[src/rtl/uart_pkg.sv]
// rtl/uart_pkg.sv - Shared UART receive/transmit types, line levels and baud timing helpers.
package uart_pkg;

  typedef enum logic [2:0] {
    IDLE,
    START,
    DATA,
    PARITY,
    STOP
  } uartState_t;

  localparam int   UART_DATA_BITS = 8;
  localparam logic IDLE_LEVEL     = 1'b1;
  localparam logic START_LEVEL    = 1'b0;
  localparam logic STOP_LEVEL     = 1'b1;

  function automatic int symbolEdgeTime(input int clockFreq, input int baudRate);
    return clockFreq / baudRate;
  endfunction

  function automatic int counterWidth(input int edgeTime);
    return $clog2(edgeTime + 1);
  endfunction

endpackage

[src/rtl/uart_bit_timer.sv]
// rtl/uart_bit_timer.sv - Bit-period counter giving mid-bit and bit-edge ticks.
module uart_bit_timer #(
  parameter int SymbolEdgeTime = 868
) (
  input  logic clock,
  input  logic reset,
  input  logic clear,
  output logic mid_tick,
  output logic edge_tick
);
  import uart_pkg::*;

  localparam int CountWidth = counterWidth(SymbolEdgeTime);
  localparam logic [CountWidth-1:0] EdgeCount   = CountWidth'(SymbolEdgeTime);
  localparam logic [CountWidth-1:0] SampleCount = CountWidth'(SymbolEdgeTime / 2);

  logic [CountWidth-1:0] count;

  assign mid_tick  = (count == SampleCount);
  assign edge_tick = (count == EdgeCount);

  // The clearing edge counts as cycle one, so edge_tick recurs every SymbolEdgeTime cycles
  // and the count never runs past its terminal value.
  always_ff @(posedge clock) begin
    if (reset) begin
      count <= '0;
    end else if (clear || edge_tick) begin
      count <= CountWidth'(1);
    end else begin
      count <= count + 1'b1;
    end
  end

endmodule

[src/rtl/uart_receiver.sv]
// rtl/uart_receiver.sv - UART receive half: 8N1 deserializer with a valid/ready byte port.
// Defining UART_RX_PARITY_EN adds an even parity bit and the ParityError port.
module uart_receiver #(
  parameter int ClockFreq = 100_000_000,
  parameter int BaudRate  = 115_200
) (
  input  logic       Clock,
  input  logic       Reset,
  input  logic       SIn,
  output logic [7:0] DataOut,
  output logic       DataOutValid,
  input  logic       DataOutReady,
  output logic       FramingError,
  output logic       Overrun
`ifdef UART_RX_PARITY_EN
  ,
  output logic       ParityError
`endif
);
  import uart_pkg::*;

  localparam int SymbolEdgeTime = symbolEdgeTime(ClockFreq, BaudRate);

  uartState_t state, nextState;
  logic syncMeta, lineSync;
  logic [UART_DATA_BITS-1:0] shiftReg;
  logic [2:0] bitIdx;
  logic timerClear, midTick, edgeTick;
  logic dataSample, stopSample, frameGood, holdingByte;
`ifdef UART_RX_PARITY_EN
  logic paritySample, parityBad;
`endif

  always_ff @(posedge Clock) begin
    if (Reset) begin
      syncMeta <= IDLE_LEVEL;
      lineSync <= IDLE_LEVEL;
    end else begin
      syncMeta <= SIn;
      lineSync <= syncMeta;
    end
  end

  uart_bit_timer #(
    .SymbolEdgeTime(SymbolEdgeTime)
  ) bitTimer (
    .clock    (Clock),
    .reset    (Reset),
    .clear    (timerClear),
    .mid_tick (midTick),
    .edge_tick(edgeTick)
  );

  always_ff @(posedge Clock) begin
    if (Reset) state <= IDLE;
    else       state <= nextState;
  end

  always_comb begin
    nextState  = state;
    timerClear = 1'b0;
    dataSample = 1'b0;
    stopSample = 1'b0;
`ifdef UART_RX_PARITY_EN
    paritySample = 1'b0;
`endif
    case (state)
      IDLE: begin
        if (lineSync == START_LEVEL) begin
          timerClear = 1'b1;
          nextState  = START;
        end
      end
      START: begin
        if (midTick) begin
          if (lineSync == START_LEVEL) begin
            timerClear = 1'b1;
            nextState  = DATA;
          end else begin
            nextState = IDLE;
          end
        end
      end
      DATA: begin
        if (edgeTick) begin
          dataSample = 1'b1;
          if (bitIdx == 3'(UART_DATA_BITS - 1)) begin
`ifdef UART_RX_PARITY_EN
            nextState = PARITY;
`else
            nextState = STOP;
`endif
          end
        end
      end
`ifdef UART_RX_PARITY_EN
      PARITY: begin
        if (edgeTick) begin
          paritySample = 1'b1;
          nextState    = STOP;
        end
      end
`endif
      STOP: begin
        // Leaving mid-stop-bit gives half a bit of slack to catch a back-to-back start edge.
        if (edgeTick) begin
          stopSample = 1'b1;
          nextState  = IDLE;
        end
      end
      default: nextState = IDLE;
    endcase
  end

  always_ff @(posedge Clock) begin
    if (Reset) begin
      shiftReg <= '0;
      bitIdx   <= '0;
`ifdef UART_RX_PARITY_EN
      parityBad <= 1'b0;
`endif
    end else begin
      if (state != DATA)   bitIdx <= '0;
      else if (dataSample) bitIdx <= bitIdx + 1'b1;
      if (dataSample) shiftReg <= {lineSync, shiftReg[UART_DATA_BITS-1:1]};
`ifdef UART_RX_PARITY_EN
      if (paritySample) parityBad <= (^shiftReg) ^ lineSync;
`endif
    end
  end

`ifdef UART_RX_PARITY_EN
  assign frameGood = stopSample && (lineSync == STOP_LEVEL) && !parityBad;
`else
  assign frameGood = stopSample && (lineSync == STOP_LEVEL);
`endif

  // A byte accepted on this edge frees the holding slot for a byte landing on the same edge.
  assign holdingByte = DataOutValid && !DataOutReady;

  always_ff @(posedge Clock) begin
    if (Reset) begin
      DataOut      <= '0;
      DataOutValid <= 1'b0;
      FramingError <= 1'b0;
      Overrun      <= 1'b0;
`ifdef UART_RX_PARITY_EN
      ParityError  <= 1'b0;
`endif
    end else begin
      FramingError <= stopSample && (lineSync != STOP_LEVEL);
      Overrun      <= frameGood && holdingByte;
`ifdef UART_RX_PARITY_EN
      ParityError  <= stopSample && (lineSync == STOP_LEVEL) && parityBad;
`endif
      if (DataOutValid && DataOutReady) DataOutValid <= 1'b0;
      if (frameGood && !holdingByte) begin
        DataOut      <= shiftReg;
        DataOutValid <= 1'b1;
      end
    end
  end

endmodule
[config.mk]
export PLATFORM = asap7
export DESIGN_NAME = uart_receiver
export DESIGN_NICKNAME = d
export VERILOG_FILES = /design/src/rtl/uart_pkg.sv /design/src/rtl/uart_bit_timer.sv /design/src/rtl/uart_receiver.sv
export SDC_FILE = /design/constraint.sdc
export NUM_CORES = 1
export LEC_CHECK = 0
export BUFFER_PORTS_ARGS = -buffer_cell BUFx2_ASAP7_75t_R
export CAP_MARGIN = 10
export CORE_AREA = 1.5 1.5 9.4 9.6
export CORNER = TC
export CTS_CLUSTER_DIAMETER = 10
export DETAILED_ROUTE_END_ITERATION = 10
export DIE_AREA = 0 0 10.9 11.1
export PLACE_DENSITY = 0.68
export SYNTH_ARGS = -nofsm -noshare
export SYNTH_HDL_FRONTEND = slang
export SYNTH_SLANG_ARGS = --single-unit
[constraint.sdc]
# times in ps, capacitances in fF
create_clock -name Clock -period 310 [get_ports Clock]
set_input_delay 15.5 -clock Clock [delete_from_list [all_inputs] [get_ports Clock]]
set_output_delay 15.5 -clock Clock [all_outputs]
set_load 1 [all_outputs]
**Word-level counts from Yosys, hierarchy flattened**

Cells that the tools add are included.

- Logic and storage cells: 56
- Register bits: 37
- Input bits: 4

- Mux-type cells: 16
- Bitwise logic cells: 1
- Equal/unequal tests: 12
- Reductions and logical operators: 14
- $add $sub $neg: 2

Operator list:

| cell | count |
|---|---|
| 2-to-1 mux 3 bit | 5 |
| case mux 3 bit (4 select lines) | 1 |
| adder 10 x 1 -> 10 bit, second input constant | 1 |
| equality test 10 bit, second input constant | 1 |
| equality test 10 x 9 -> 1 bit, second input constant | 1 |
| 2-to-1 mux 1 bit | 8 |
| equality test 3 bit, second input constant | 2 |
| logical AND 1 bit | 6 |
| inequality test 2 x 1 -> 1 bit, second input constant | 3 |
| AND reduction 5 bit | 1 |
| inequality test 2 bit, second input constant | 2 |
| OR reduction 2 bit | 2 |
| adder 3 x 1 -> 3 bit, second input constant | 1 |
| equality test 3 x 1 -> 1 bit, second input constant | 1 |
| equality test 3 x 2 -> 1 bit, second input constant | 1 |
| zero test 3 bit | 1 |
| inequality test 3 x 2 -> 1 bit, second input constant | 1 |
| zero test 1 bit | 2 |
| 2-to-1 mux 2 bit | 1 |
| case mux 1 bit (2 select lines) | 1 |
| nonzero test 2 bit | 1 |
| logical OR 1 bit | 1 |
| inverter 1 bit | 1 |

**Depth between registers and ports, before layout**

Gate-level depths: netlist of the first run.

- Word-level depth: 6
- Mapped depth: 7

**By module**

From an unflattened synthesis of the first run, not the netlist that was laid out.

- Cell total of the unflattened synthesis: 173
- Area total of the unflattened synthesis: 23.241 µm²

By module, submodules not included:

| module | cells each | times used | area an instance (µm²) |
|---|---|---|---|
| uart_receiver | 124 | 1 | 16.592 |
| uart_bit_timer | 49 | 1 | 6.648 |

**Worst setup path before layout of the first run**

Ideal clock, no wire load.

- Path type: reg2reg
- From: reg bitTimer.count[8]
- To: reg DataOut[2]
- Library setup time: 6.8 ps
- Data arrival time: 255.2 ps
- Setup slack: 48.0 ps
- Stages on the path, launching flop included: 7
- Required time: 303.2 ps
- Path through: DFFHQNx1 > NOR2x1 > AND5x1 > AND5x2 > BUFx6f > NAND2x1 > OA211x2

- Longest elaborated chain between the ends: 5

Ends and longest elaborated chain:

| what | line | RTL |
|---|---|---|
| from (decl) | uart_bit_timer.sv:17 | `logic [CountWidth-1:0] count;` |
| from (signal assigned) | uart_bit_timer.sv:28 | `count <= CountWidth'(1);` |
| from (signal assigned) | uart_bit_timer.sv:30 | `count <= count + 1'b1;` |
| equality test 10 bit | uart_bit_timer.sv:20 | `assign edge_tick = (count == EdgeCount);` |
| 2-to-1 mux 1 bit | uart_receiver.sv:106 | `if (edgeTick) begin` |
| 2-to-1 mux 1 bit | uart_receiver.sv:67 | `case (state)` |
| logical AND 1 bit | uart_receiver.sv:135 | `assign frameGood = stopSample && (lineSync == STOP_LEVEL);` |
| logical AND 1 bit | uart_receiver.sv:157 | `if (frameGood && !holdingByte) begin` |
| to (signal assigned) | uart_receiver.sv:158 | `DataOut <= shiftReg;` |
| to (decl) | uart_receiver.sv:10 | `output logic [7:0] DataOut,` |

Every way passes these cells.
A chain may end at the register's enable or synchronous reset.

**Worst setup path in the final report of the first run**

- From: reg bitTimer.count[0]
- To: reg bitTimer.count[1]

- Longest elaborated chain between the ends: 5
- Elaborated cells between the ends (all ways): 7
- Classes of those cells: 1 x add/sub; 2 x eq/ne; 2 x mux; 2 x reduce/logical

Ends and longest elaborated chain:

| what | line | RTL |
|---|---|---|
| equality test 10 x 9 -> 1 bit | uart_bit_timer.sv:19 | `assign mid_tick = (count == SampleCount);` |
| 2-to-1 mux 1 bit | uart_receiver.sv:75 | `if (midTick) begin` |
| case mux 1 bit (2 select lines) | uart_receiver.sv:67 |  |
| logical OR 1 bit | uart_bit_timer.sv:27 | `end else if (clear \|\| edge_tick) begin` |
| OR reduction 2 bit (no source line) | n/a |  |

Several ways; a longest one is shown, not always the timed one.

==> results of run 1 <==
[cells in the mapped netlist]
cell type             instances  share of area (%)
AND2x2_ASAP7_75t_R            4                1.5
AND2x4_ASAP7_75t_R            1               0.61
AND3x1_ASAP7_75t_R           12                4.4
AND4x1_ASAP7_75t_R            2               0.85
AND5x1_ASAP7_75t_R            3                1.5
AND5x2_ASAP7_75t_R            1                1.2
AO21x1_ASAP7_75t_R            2               0.73
AO22x1_ASAP7_75t_R            1               0.55
AOI211x1_ASAP7_75t_R          1               0.73
AOI21x1_ASAP7_75t_R           2               0.98
BUFx2_ASAP7_75t_R             5                1.5
BUFx3_ASAP7_75t_R             1               0.37
BUFx6f_ASAP7_75t_R            3                1.8
DFFHQNx1_ASAP7_75t_R         37                 45
INVx1_ASAP7_75t_R            27                4.9
NAND2x1_ASAP7_75t_R          30                 11
NOR2x1_ASAP7_75t_R            3                1.1
OA211x2_ASAP7_75t_R          17                8.3
OA21x2_ASAP7_75t_R            1               0.43
OAI21x1_ASAP7_75t_R           2               0.98
OR2x2_ASAP7_75t_R             6                2.2
OR3x1_ASAP7_75t_R             8                2.9
OR4x1_ASAP7_75t_R             4                1.7
OR5x1_ASAP7_75t_R             4                2.0
XNOR2x1_ASAP7_75t_R           1               0.73
XOR2x2_ASAP7_75t_R            3                2.0
[area by class of cell]
type / count / area share (%)
Clock buffer: 5 / 1.35
Timing Repair Buffer: 22 / 6.00
Clock inverter: 3 / 0.973
Sequential cell: 37 / 40.0
Tap cell: 58 / 6.27
Inverter: 27 / 4.38
Multi-Input combinational cell: 108 / 41.0
[layer usage]
layer  routed length (um)  global-route usage [%]  share of wire, %
M7                      0                       0                 0
M4                     23                    1.67               6.6
M2                    152                    8.71                43
M3                    162                    6.58                46
M5                     13                    1.48               3.7
M6                      0                       0                 0
[report_power, final]
| group | total (uW) | switching, uW | internal (uW) | leakage, uW |
|---|---|---|---|---|
| Clock | 73.4 | 51.9 | 21.5 | 0.000648 |
| Sequential | 144 | 2.76 | 142 | 0.00812 |
| Combinational | 10.7 | 5.13 | 5.57 | 0.0155 |
| Total | 228 | 59.8 | 169 | 0.0242 |
[final timing paths]
check                                                  start                           end  slack [ps]
worst min register to register           syncMeta$_SDFF_PP1_           lineSync$_SDFF_PP1_          45
worst max register to register  bitTimer.count[0]$_SDFF_PP0_  bitTimer.count[1]$_SDFF_PP0_          30
worst min-delay path                                     SIn           syncMeta$_SDFF_PP1_          12
worst max-delay path            bitTimer.count[0]$_SDFF_PP0_  bitTimer.count[1]$_SDFF_PP0_          30
[flip-flops by register name (all words and copies together) (netlist names)]
register and count:
shiftReg 8, state 3, lineSync 1, syncMeta 1, bitTimer.count 10, FramingError 1, Overrun 1, DataOut 8
DataOutValid 1, bitIdx 3
[logic make-up after synthesis]
group	after synthesis	share of synthesized area (%)
simple gates	78	30.8
compound gates	26	12.7
buf+inv	36	8.65
flops	37	45.1
xor+xnor	4	2.74
[placed cells by master (no fill, tap or decap), drive strengths merged]
cell	n
XOR2	3
AND5	4
OR2	6
OA211	17
OAI21	2
XNOR2	1
OR3	8
AND3	12
NOR2	3
OR4	4
DFFHQN	37
AO22	1
AND2	5
AOI211	1
AO21	2
AND4	2
OA21	1
AOI21	2
NAND2	30
INV	30
BUF	27
OR5	4
[worst max-delay path, stage by stage (launching register included)]
cell	delay, ps
DFFHQNx1_ASAP7_75t_R	81
NAND2x1_ASAP7_75t_R	18
OR5x1_ASAP7_75t_R	52
OR5x1_ASAP7_75t_R	55
AND4x1_ASAP7_75t_R	43
AND2x2_ASAP7_75t_R	33
[metrics by stage]
step,cells,hold WS [ps]
after floorplan,181,10.2
after global placement,245,36.2
after detailed placement,245,36.2
after CTS,259,0.307
after global routing,260,8.31
final,260,12.1
[repair_timing]
action	4_1_cts	5_1_grt
setup buffers	0	0
hold endpoints to repair	4	1
hold buffers	6	1
==> results.md, run 1 <==
Clock network:
- CTS saw 37 sinks.
- Counting the buffers created by CTS gives 5.
- In this run the deepest clock path goes through 2 buffers.
- Clock tree synthesis selected as its root buffer the cell BUFx2_ASAP7_75t_R.
- The H-tree was split into 2 levels.
- The TritonCTS clock tree is built.
- After clock tree synthesis, the repair step resized 0 gates.
- Clock-pin slew was measured on the worst setup and hold paths at 37 ps.
- The insertion delay to the later sink of the worst-skew pair is approximately 55 ps.

Final layout:
- The final-layout fill cell count is 312.
- The final cell utilization of the core is between 40% and 50%.
- The area growth from synthesis to layout is 12.7%.
- The total area of sequential cells is 10.8 sq um.
- The repair_antennas step left the layout with diodes totalling 0.
- The final layout contains slightly above 200 nets.
- The summed area of non-filler cells in the final layout is roughly 27 sq um.
- The fraction of final layout cells sized beyond drive strength 1 is 31.2%.
- The multi-input combinational cells in the finished layout cover a total of between 10 and 15 sq um.

Critical path:
- The critical path data required time is about 370 ps.
- The worst setup path category is reg2reg.
- Along the worst path, the maximum fanout reaches 9.
- STA classifies the critical path startpoint as a register.
- Data arrives at the worst endpoint at about 340 ps.
- For the worst flop-to-flop path, the logic depth is 5.
- The worst setup path is captured at a register.

Floorplan:
- The horizontal die dimension is 10.9 um.
- The placement row count is 29.
- The die area is roughly 120 sq um.
- For this configuration, the core starts out at a cell density of between 30% and 40%.
- The placeable core region is ~62 sq um.
- The top-level port count is 15.
- The die span in y is roughly 11 um.

Drt:
- The iteration-0 DRC count of the detailed router is 107.
- The routed via count is around 1600.
- Dividing the detail-routed via count by the number of cells gives about 6.
- Once detail routing completed, the nets flagged for antenna violations numbered 0.
- After detailed routing, the number of remaining DRC violations is 0.
- The detailed-route wire length is around 350 um.
- The number of optimization iterations in the first detailed-route pass is 2.
- The wire length per cell is about 1.4 um.

Timing:
- Setup repair after global routing left no endpoint under its margin.
- The time the worst path needs with I/O delays and setup is ~280 ps.
- Setup violations remaining at the end of the flow were counted as 0.
- For the pin with the worst max-slew slack, the measured transition is 77.1 ps.
- The count of final max-slew check failures was 0.
- The worst slew margin relative to its limit is 75.9%.
- The number of hold-slack violations in the final timing report is 0.
- The maximum achievable frequency is roughly 3600 MHz.
- The setup skew after layout is about 5.6 ps.
- Adding up every negative setup slack in the final design gives 0 ps.
- The final critical path takes up between 90 and 100% of the cycle.
- Once routing completed, OpenROAD measured the worst setup slack at ~30 ps.

Power:
- In this run the power density over the cells is 8470 nW/um^2.
- The leakage power summed over all cells is 0.0242 uW.
- Summing internal, switching and leakage power gives between 200 and 250 uW.
- VDD sags by at most 1.90 mV.

Synthesis:
- The count of synthesis-stage warnings from yosys is 1.
- The sequential fraction of the synthesis area is a little under half.
- The number of nets handed over by synthesis was around 190.
- A synthesized cell averages 0.132 sq um.
- In the synthesized netlist, the number of instances is about 180.
- The mapped netlist covers roughly 24 sq um.
- Counting flops and latches in the post-synthesis netlist gives 37.
- The number of different library cells used by synthesis comes to 26.

GRT:
- The number of global-route vias before repair came to between 1000 and 1500.
- The first global-routing pass estimated roughly 600 um of wire.
- Entering global routing, the biggest net connects 23 pins.
- The total congestion overflow is 0.
- Across every metal layer, demand over resource in global routing totals approximately 3.8%.

Hold path:
- The min-delay analysis places its worst path in the category in2reg.
- The worst hold path passes through 4 cells.

Status:
- The flow ran to the end, and the final reports show no timing, DRC or antenna violations.

Run:
- The number of max-cap violations is 0.

Place:
- The global placement routability congestion is 0.478.
- The placed cell area is roughly 26 sq um.
- The total half-perimeter wirelength after legalization and detailed placement is 250 um.
- The quantity of I/O buffers inserted on ports is 14.
- At the placement stage, the worst setup path has a slack of ~33 ps.
Note: power is estimated with default switching activity, not from simulation.
==> run 2, diff against run 1 <==
--- a/config.mk
+++ b/config.mk
@@ -5,14 +5,14 @@
 export SDC_FILE = /design/constraint.sdc
 export NUM_CORES = 1
 export LEC_CHECK = 0
-export BUFFER_PORTS_ARGS = -buffer_cell BUFx2_ASAP7_75t_R
 export CAP_MARGIN = 10
 export CORE_AREA = 1.5 1.5 9.4 9.6
 export CORNER = TC
 export CTS_CLUSTER_DIAMETER = 10
 export DETAILED_ROUTE_END_ITERATION = 10
 export DIE_AREA = 0 0 10.9 11.1
-export PLACE_DENSITY = 0.68
+export DONT_BUFFER_PORTS = 1
+export PLACE_DENSITY = 0.66
 export SYNTH_ARGS = -nofsm -noshare
 export SYNTH_HDL_FRONTEND = slang
 export SYNTH_SLANG_ARGS = --single-unit
==> results.md, run 2 (synthesis results as in run 1) <==
Critical path:
- The arrival time of data at the critical path endpoint is 338 ps (about the same).
- The reg2reg setup slack is 25 ps (-5 ps).
- The worst setup path is of the reg2reg kind.
- The number of buffers and inverters on the critical path is 0 (unchanged).
- The startpoint type of the worst setup path is a register.
- The signal on the critical path passes through NAND2x1 > OR5x1 > OR5x1 > AND4x1 > AND2x2.
- The critical path data required time is 363 ps (-5 ps).
- The path depth of the worst reg2reg path came to 5 (unchanged).
- Among cell families on the critical path, the largest total delay comes from simple AND/OR/NAND/NOR gates.
- The most numerous cell type found on the critical path is OR5x1_ASAP7_75t_R.
- The highest fanout seen on the critical path was 9 (unchanged).
- The instance count on the critical path is 5 (unchanged).
- The slowest stage of the critical path is the DFFHQNx1_ASAP7_75t_R cell.
- The worst setup path is captured at a register.
- The maximum single-stage delay on the critical path is 80 ps (about the same).

Place:
- The quantity of I/O buffers inserted on ports is 0 (-14).
- The global placement routability congestion is 0.487 (+1.8%).
- The total half-perimeter wirelength after legalization and detailed placement is 250 um (+0.16%).

Timing:
- The final-layout setup total negative slack is 0 ps (unchanged).
- The worst slew margin relative to its limit is 75.5% (-0.44 points).
- The setup skew after layout is 5.35 ps (-0.293 ps).
- Setup repair after global routing left no endpoint under its margin.
- The time the worst path needs with I/O delays and setup is 285 ps (+5.02 ps).
- The number of hold-slack violations in the final timing report was 0 (unchanged).
- The setup violation total in the final timing report is 0 (unchanged).
- The count of final max-slew check failures is 0 (unchanged).
- The final worst-path cycle share is 92.0% (+1.6 points).
- The slew at the pin closest to its max-slew limit is 78.5 ps (+1.41 ps).
- The maximum achievable frequency came to 3510 MHz (-1.8%).
- The worst-case hold slack is 4.92 ps (-7.21 ps).

Final layout:
- The largest registers in the layout are bitTimer.count: 10 flops, DataOut: 8 flops, shiftReg: 8 flops.
- The layout overhead on the synthesized area is 9.75%.
- The final cell utilization of the core is 42.5% (-1.2 points).
- The antenna diode count is 0 (unchanged).
- The top cell types in the final layout, fill and taps aside, are 37 x DFFHQNx1_ASAP7_75t_R, 30 x NAND2x1_ASAP7_75t_R, 27 x INVx1_ASAP7_75t_R.
- The fraction of final layout cells sized beyond drive strength 1 is 27.2% (-4.0 points).
- The net count of the finished layout was 194 (-5.4%).
- The flip-flop count of the largest register, all copies and words added is 10 (unchanged).
- The most common cell after layout, fill and taps aside is DFFHQNx1_ASAP7_75t_R.
- The final-layout fill cell count is 304 (-2.6%).
- The top register by number of flip-flops is bitTimer.count.

Clock network:
- The TritonCTS clock tree is built.
- The tree is rooted in a BUFx2_ASAP7_75t_R.
- The clock input transition at the sequential cells of the worst setup and hold paths is 35 ps (-2 ps).
- The insertion delay to the later sink of the worst-skew pair is 54 ps (about the same).
- The post-cts resize count is 0 (unchanged).
- The maximum level of the CTS H-tree is 2 (unchanged).
- The number of sinks handled by clock tree synthesis came to 37 (unchanged).
- The number of buffers created by CTS was 5 (unchanged).
- The deepest clock path buffer count came to 2 (unchanged).

Drt:
- The M3 wire length came to 173 um (+6.8%).
- The wire length per cell was 1.46 um (+8.3%).
- The average via count per standard cell was 6.06 (+0.68%).
- The number of DRC violations after detailed routing is 0 (unchanged).
- The M4 wire length is 24 um (+4.3%).
- The routed via count is 1508 (-3.6%).
- The iteration-0 DRC count of the detailed router is 52 (-51%).
- The detailed-route wire length is 364 um (+3.7%).
- The M2 routed wirelength after detailed routing is 151 um (-0.66%).
- The count of nets left with antenna violations after detail routing was 0 (unchanged).
- The number of optimization iterations in the first detailed-route pass was 4 (+2).

Floorplan:
- The placeable core region came to 61.7 sq um (unchanged).
- The die span in y is 11.1 um (unchanged).
- The top-level port count is 15 (unchanged).
- The die area was 121 sq um (unchanged).
- The starting utilization of the core area came to 38.8% (unchanged).
- The placement row count is 29 (unchanged).
- The horizontal die dimension is 10.9 um (unchanged).

Hold path:
- The count of cells along the worst hold path is 4 (unchanged).
- In this run the worst hold path is classified as in2reg.

Power:
- The leakage power summed over all cells is 0.0231 uW (-4.8%).
- The worst voltage drop across the vdd grid is 1.67 mV (-12%).
- The power density normalized to cell area is 8990 nW/um^2 (+6.1%).

GRT:
- The total global-route track usage is 3.89% (+0.13 points).
- The number of global-route vias before repair is 1381 (+2.0%).
- The total congestion overflow came to 0 (unchanged).
- The pin count of the biggest net entering global routing is 23 (unchanged).
- The global-route wire length before repair is 610 um (+1.7%).

Status:
- The run finished with clean final reports.

Run:
- The number of max-cap violations came to 0 (unchanged).
==> run 2: changes by cell type in the layout (fill, tap and decap cells not counted) <==
cell,before,now
BUFx2_ASAP7_75t_R,26,15
INVx6_ASAP7_75t_R,1,0
BUFx10_ASAP7_75t_R,0,1
==> run 2: worst paths after layout <==
check / start / endpoint
worst min register to register: syncMeta$_SDFF_PP1_ / lineSync$_SDFF_PP1_
worst max register to register: bitTimer.count[0]$_SDFF_PP0_ / bitTimer.count[1]$_SDFF_PP0_
worst min-delay path: Reset / state[1]$_SDFFE_PP0P_
worst max-delay path: bitTimer.count[0]$_SDFF_PP0_ / bitTimer.count[1]$_SDFF_PP0_
==> run 2: worst reg2reg max path, delay by kind of cell (launching register included) <==
family,cells,stage delay (ps)
simple gates,5,204
flops,1,80
==> run 2: power breakdown <==
group          internal, uW  switching, uW
sequential              142           2.76
clock                  32.6           48.5
combinational          5.24           5.19
total                   180           56.5
==> run 2: what timing repair did <==
| item | CTS | global route |
|---|---|---|
| hold buffers | 10 | 0 |
| setup endpoints to repair | 0 | 0 |
| setup buffers | 0 | 0 |
| hold endpoints to repair | 11 | 0 |
==> run 2: stage by stage <==
step                cells  worst slack (ps)  power [uW]  instance area [sq um]
finish                249              24.8         236                   26.3
global route          249              18.1         242                   26.3
CTS                   249              27.3         238                   26.3
detailed placement    231              32.1         159                   24.8
global placement      231              34.3         159                   24.8
floorplan             181              48.0         160                   23.9
==> run 2: final cells by class <==
type / count / area [sq um] / share of cell area (%)
tap: 58 / 1.69 / 6.44
multi-input combinational: 108 / 11.1 / 42.1
clock inverter: 2 / 0.146 / 0.555
sequential: 37 / 10.8 / 41.1
clock buffer: 6 / 0.569 / 2.17
inverter: 27 / 1.18 / 4.50
timing repair buffer: 11 / 0.816 / 3.11
==> run 2: layer usage <==
| metal | track usage, % | part of all wire, % |
|---|---|---|
| M2 | 8.12 | 41 |
| M3 | 7.52 | 48 |
| M4 | 1.50 | 6.6 |
| M5 | 1.82 | 3.8 |
| M6 | 0 | 0 |
| M7 | 0 | 0 |
==> run 3, diff against run 2 <==
--- a/config.mk
+++ b/config.mk
@@ -6,13 +6,13 @@
 export NUM_CORES = 1
 export LEC_CHECK = 0
 export CAP_MARGIN = 10
-export CORE_AREA = 1.5 1.5 9.4 9.6
+export CORE_AREA = 1.5 1.5 7.9 8.1
 export CORNER = TC
 export CTS_CLUSTER_DIAMETER = 10
 export DETAILED_ROUTE_END_ITERATION = 10
-export DIE_AREA = 0 0 10.9 11.1
+export DIE_AREA = 0 0 9.4 9.6
 export DONT_BUFFER_PORTS = 1
-export PLACE_DENSITY = 0.66
+export PLACE_DENSITY = 0.87
 export SYNTH_ARGS = -nofsm -noshare
 export SYNTH_HDL_FRONTEND = slang
 export SYNTH_SLANG_ARGS = --single-unit
==> results.md, run 3 (synthesis results as in run 1) <==
Timing:
- The final worst-path cycle share is 93.2% (+1.1 points).
- The setup skew after layout is 4.61 ps (-0.743 ps).
- The worst slew margin relative to its limit came to 74.7% (-0.80 points).
- The number of hold-slack violations in the final timing report is 0 (unchanged).
- The post-route worst setup slack was 21.2 ps (-3.55 ps).
- The count of final max-slew check failures is 0 (unchanged).
- The setup violation total in the final timing report came to 0 (unchanged).
- The slew at the pin closest to its max-slew limit is 81.0 ps (+2.56 ps).
- The maximum achievable frequency came to 3460 MHz (-1.2%).
- The final-layout setup total negative slack is 0 ps (unchanged).
- Setup repair after global routing left no endpoint under its margin.
- The time the worst path needs with I/O delays and setup is 289 ps (+3.55 ps).

Critical path:
- The worst setup path category is reg2reg.
- The path depth of the worst reg2reg path is 5 (unchanged).
- The arrival time of data at the critical path endpoint is 338 ps (about the same).
- The highest fanout seen on the critical path is 9 (unchanged).
- The critical path data required time is 359 ps (-3 ps).
- The reg2reg setup slack is 21 ps (-4 ps).
- The startpoint type of the worst setup path is a register.
- The endpoint of the worst-slack reg-to-reg timing path is bitTimer.count[1]$_SDFF_PP0_.
- The launching point of the worst reg2reg path is bitTimer.count[0]$_SDFF_PP0_.
- STA classifies the critical path endpoint as a register.

Final layout:
- The flip-flop count of the largest register, all copies and words added is 10 (unchanged).
- The fraction of final layout cells sized beyond drive strength 1 was 26.1% (-1.2 points).
- The layout overhead on the synthesized area is 7.25%.
- The net count of the finished layout came to 192 (-1.0%).
- The most common cell after layout, fill and taps aside is DFFHQNx1_ASAP7_75t_R.
- The largest registers in the layout are bitTimer.count: 10 flops, DataOut: 8 flops, shiftReg: 8 flops.
- The final cell utilization of the core is 62.1% (+20 points).
- Ranked by flip-flop count, first place goes to bitTimer.count.
- The library cells used most frequently in the layout, excluding fill and tap cells, are 37 x DFFHQNx1_ASAP7_75t_R, 30 x NAND2x1_ASAP7_75t_R, 27 x INVx1_ASAP7_75t_R.
- The antenna diode count is 0 (unchanged).
- The summed area of non-filler cells in the final layout is 25.7 sq um (-2.3%).

Power:
- The total chip power is 223 uW (-5.4%).
- The net load switching power is 50.7 uW (-10%).
- The switching power as a share of total power is 22.7% (-1.2 points).
- The worst voltage drop across the vdd grid is 1.94 mV (+16%).
- The leakage power summed over all cells is 0.0225 uW (-2.3%).
- The sequential group share of total power is 64.8% (+3.6 points).
- The combinational cell fraction of total power was 4.7% (+0.3 points).
- The cell-internal power was 173 uW (-3.9%).
- The clock network power share is 30.5% (-3.9 points).
- The power density normalized to cell area came to 8700 nW/um^2 (-3.2%).

Place:
- The setup slack after placement is 31.1 ps (-1.06 ps).
- The placed cell area is 24.5 sq um (-1.2%).
- The total half-perimeter wirelength after legalization and detailed placement was 269 um (+7.4%).
- The quantity of I/O buffers inserted on ports was 0 (unchanged).
- The global placement routability congestion was 0.490 (+0.66%).

Clock network:
- The buffer type at the clock tree root is BUFx2_ASAP7_75t_R.
- The insertion delay to the later sink of the worst-skew pair came to 52 ps (-2 ps).
- The number of sinks handled by clock tree synthesis is 37 (unchanged).
- The clock input transition at the sequential cells of the worst setup and hold paths is 32 ps (-3 ps).
- The number of buffers created by CTS came to 5 (unchanged).
- The maximum level of the CTS H-tree was 2 (unchanged).
- The deepest clock path buffer count was 2 (unchanged).
- The post-CTS setup buffer count was 0 (unchanged).
- TritonCTS built the clock tree.

Hold path:
- The destination of the worst hold path is Overrun$_SDFF_PP0_.
- The count of cells along the worst hold path is 4 (unchanged).
- The source of the worst hold timing path is Reset.
- The classification of the worst-slack hold path is in2reg.

Drt:
- The M3 wire length is 189 um (+9.2%).
- The average via count per standard cell is 6.46 (+6.6%).
- The count of nets left with antenna violations after detail routing is 0 (unchanged).
- The wire length per cell is 1.56 um (+7.0%).
- The detailed-route wire length is 369 um (+1.4%).
- The iteration-0 DRC count of the detailed router is 42 (-19%).
- The M2 routed wirelength after detailed routing came to 135 um (-11%).
- The number of optimization iterations in the first detailed-route pass is 4 (unchanged).
- The routed via count came to 1524 (+1.1%).
- The M4 wire length is 34 um (+42%).
- The number of DRC violations after detailed routing came to 0 (unchanged).

Floorplan:
- The top-level port count was 15 (unchanged).
- The starting utilization of the core area is 57.9% (+19 points).
- The horizontal die dimension is 9.40 um (-14%).
- The placeable core region came to 41.3 sq um (-33%).
- The placement row count is 24 (-17%).
- The die span in y is 9.60 um (-14%).
- The die area is 90.2 sq um (-25%).

GRT:
- The total congestion overflow was 0 (unchanged).
- The global-route wire length before repair is 626 um (+2.6%).
- The number of global-route vias before repair is 1473 (+6.7%).
- The total global-route track usage is 5.47% (+1.6 points).
- The pin count of the biggest net entering global routing is 23 (unchanged).

Run:
- The number of max-cap violations is 0 (unchanged).

Status:
- The run finished with clean final reports.
==> run 3: changes by cell type in the layout (fill, tap and decap cells not counted) <==
| cell | change |
|---|---|
| INVx3_ASAP7_75t_R | -2 |
| BUFx2_ASAP7_75t_R | -1 |
| BUFx4f_ASAP7_75t_R | +1 |
| BUFx10_ASAP7_75t_R | -1 |
==> run 3: worst max-delay path, cell delays in order (launching register included) <==
cell and delay, ps:
DFFHQNx1_ASAP7_75t_R 81, NAND2x1_ASAP7_75t_R 18, OR5x1_ASAP7_75t_R 53, OR5x1_ASAP7_75t_R 56, AND4x1_ASAP7_75t_R 44, AND2x2_ASAP7_75t_R 33
==> run 3: stage by stage <==
stage,hold WS [ps],std cells
2_1_floorplan,10.2,181
3_3_place_gp,10.8,221
3_5_place_dp,10.9,221
4_1_cts,3.33,236
5_1_grt,2.77,236
6_report,4.84,236
==> run 3: final cells by class <==
type / count / area, sq um
clock buffer: 7 / 0.554
fill: 182 / 15.6
inverter: 27 / 1.18
multi-input combinational: 108 / 11.1
sequential: 37 / 10.8
tap: 48 / 1.40
timing repair buffer: 9 / 0.671
==> run 3: worst max-delay path by stage <==
stage / from / end / slack [ps]
CTS: bitTimer.count[0]$_SDFF_PP0_ / bitTimer.count[1]$_SDFF_PP0_ / 26
global placement: bitTimer.count[0]$_SDFF_PP0_ / bitTimer.count[1]$_SDFF_PP0_ / 38
finish: bitTimer.count[0]$_SDFF_PP0_ / bitTimer.count[1]$_SDFF_PP0_ / 21
floorplan: bitTimer.count[8]$_SDFF_PP0_ / DataOut[2]$_SDFFE_PP0P_ / 48
global route: bitTimer.count[0]$_SDFF_PP0_ / bitTimer.count[1]$_SDFF_PP0_ / 18
detailed placement: bitTimer.count[0]$_SDFF_PP0_ / bitTimer.count[1]$_SDFF_PP0_ / 31
==> run 3: power by group through the flow <==
| stage | clock network [uW] | logic, uW | registers, uW |
|---|---|---|---|
| 4_1_cts | 68.9 | 10.4 | 145 |
| 5_1_grt | 73.7 | 11.1 | 145 |
| 3_5_place_dp | 0 | 8.55 | 151 |
| 3_3_place_gp | 0 | 8.39 | 151 |
| 6_report | 68.1 | 10.6 | 145 |
| 2_1_floorplan | 0 | 11.1 | 149 |
==> run 3: repair_timing <==
item	4_1_cts	5_1_grt
gates resized for setup	0	0
hold endpoints to repair	5	0
hold buffers	8	0
==> run 3: layer usage <==
layer	global-route usage [%]	up-vias	part of all wire, %
M7	0	-	0
M6	0	0	0
M5	1.73	0	2.4
M4	2.59	15	9.2
M3	11.3	87	51
M2	10.9	804	37
M1	-	618	-
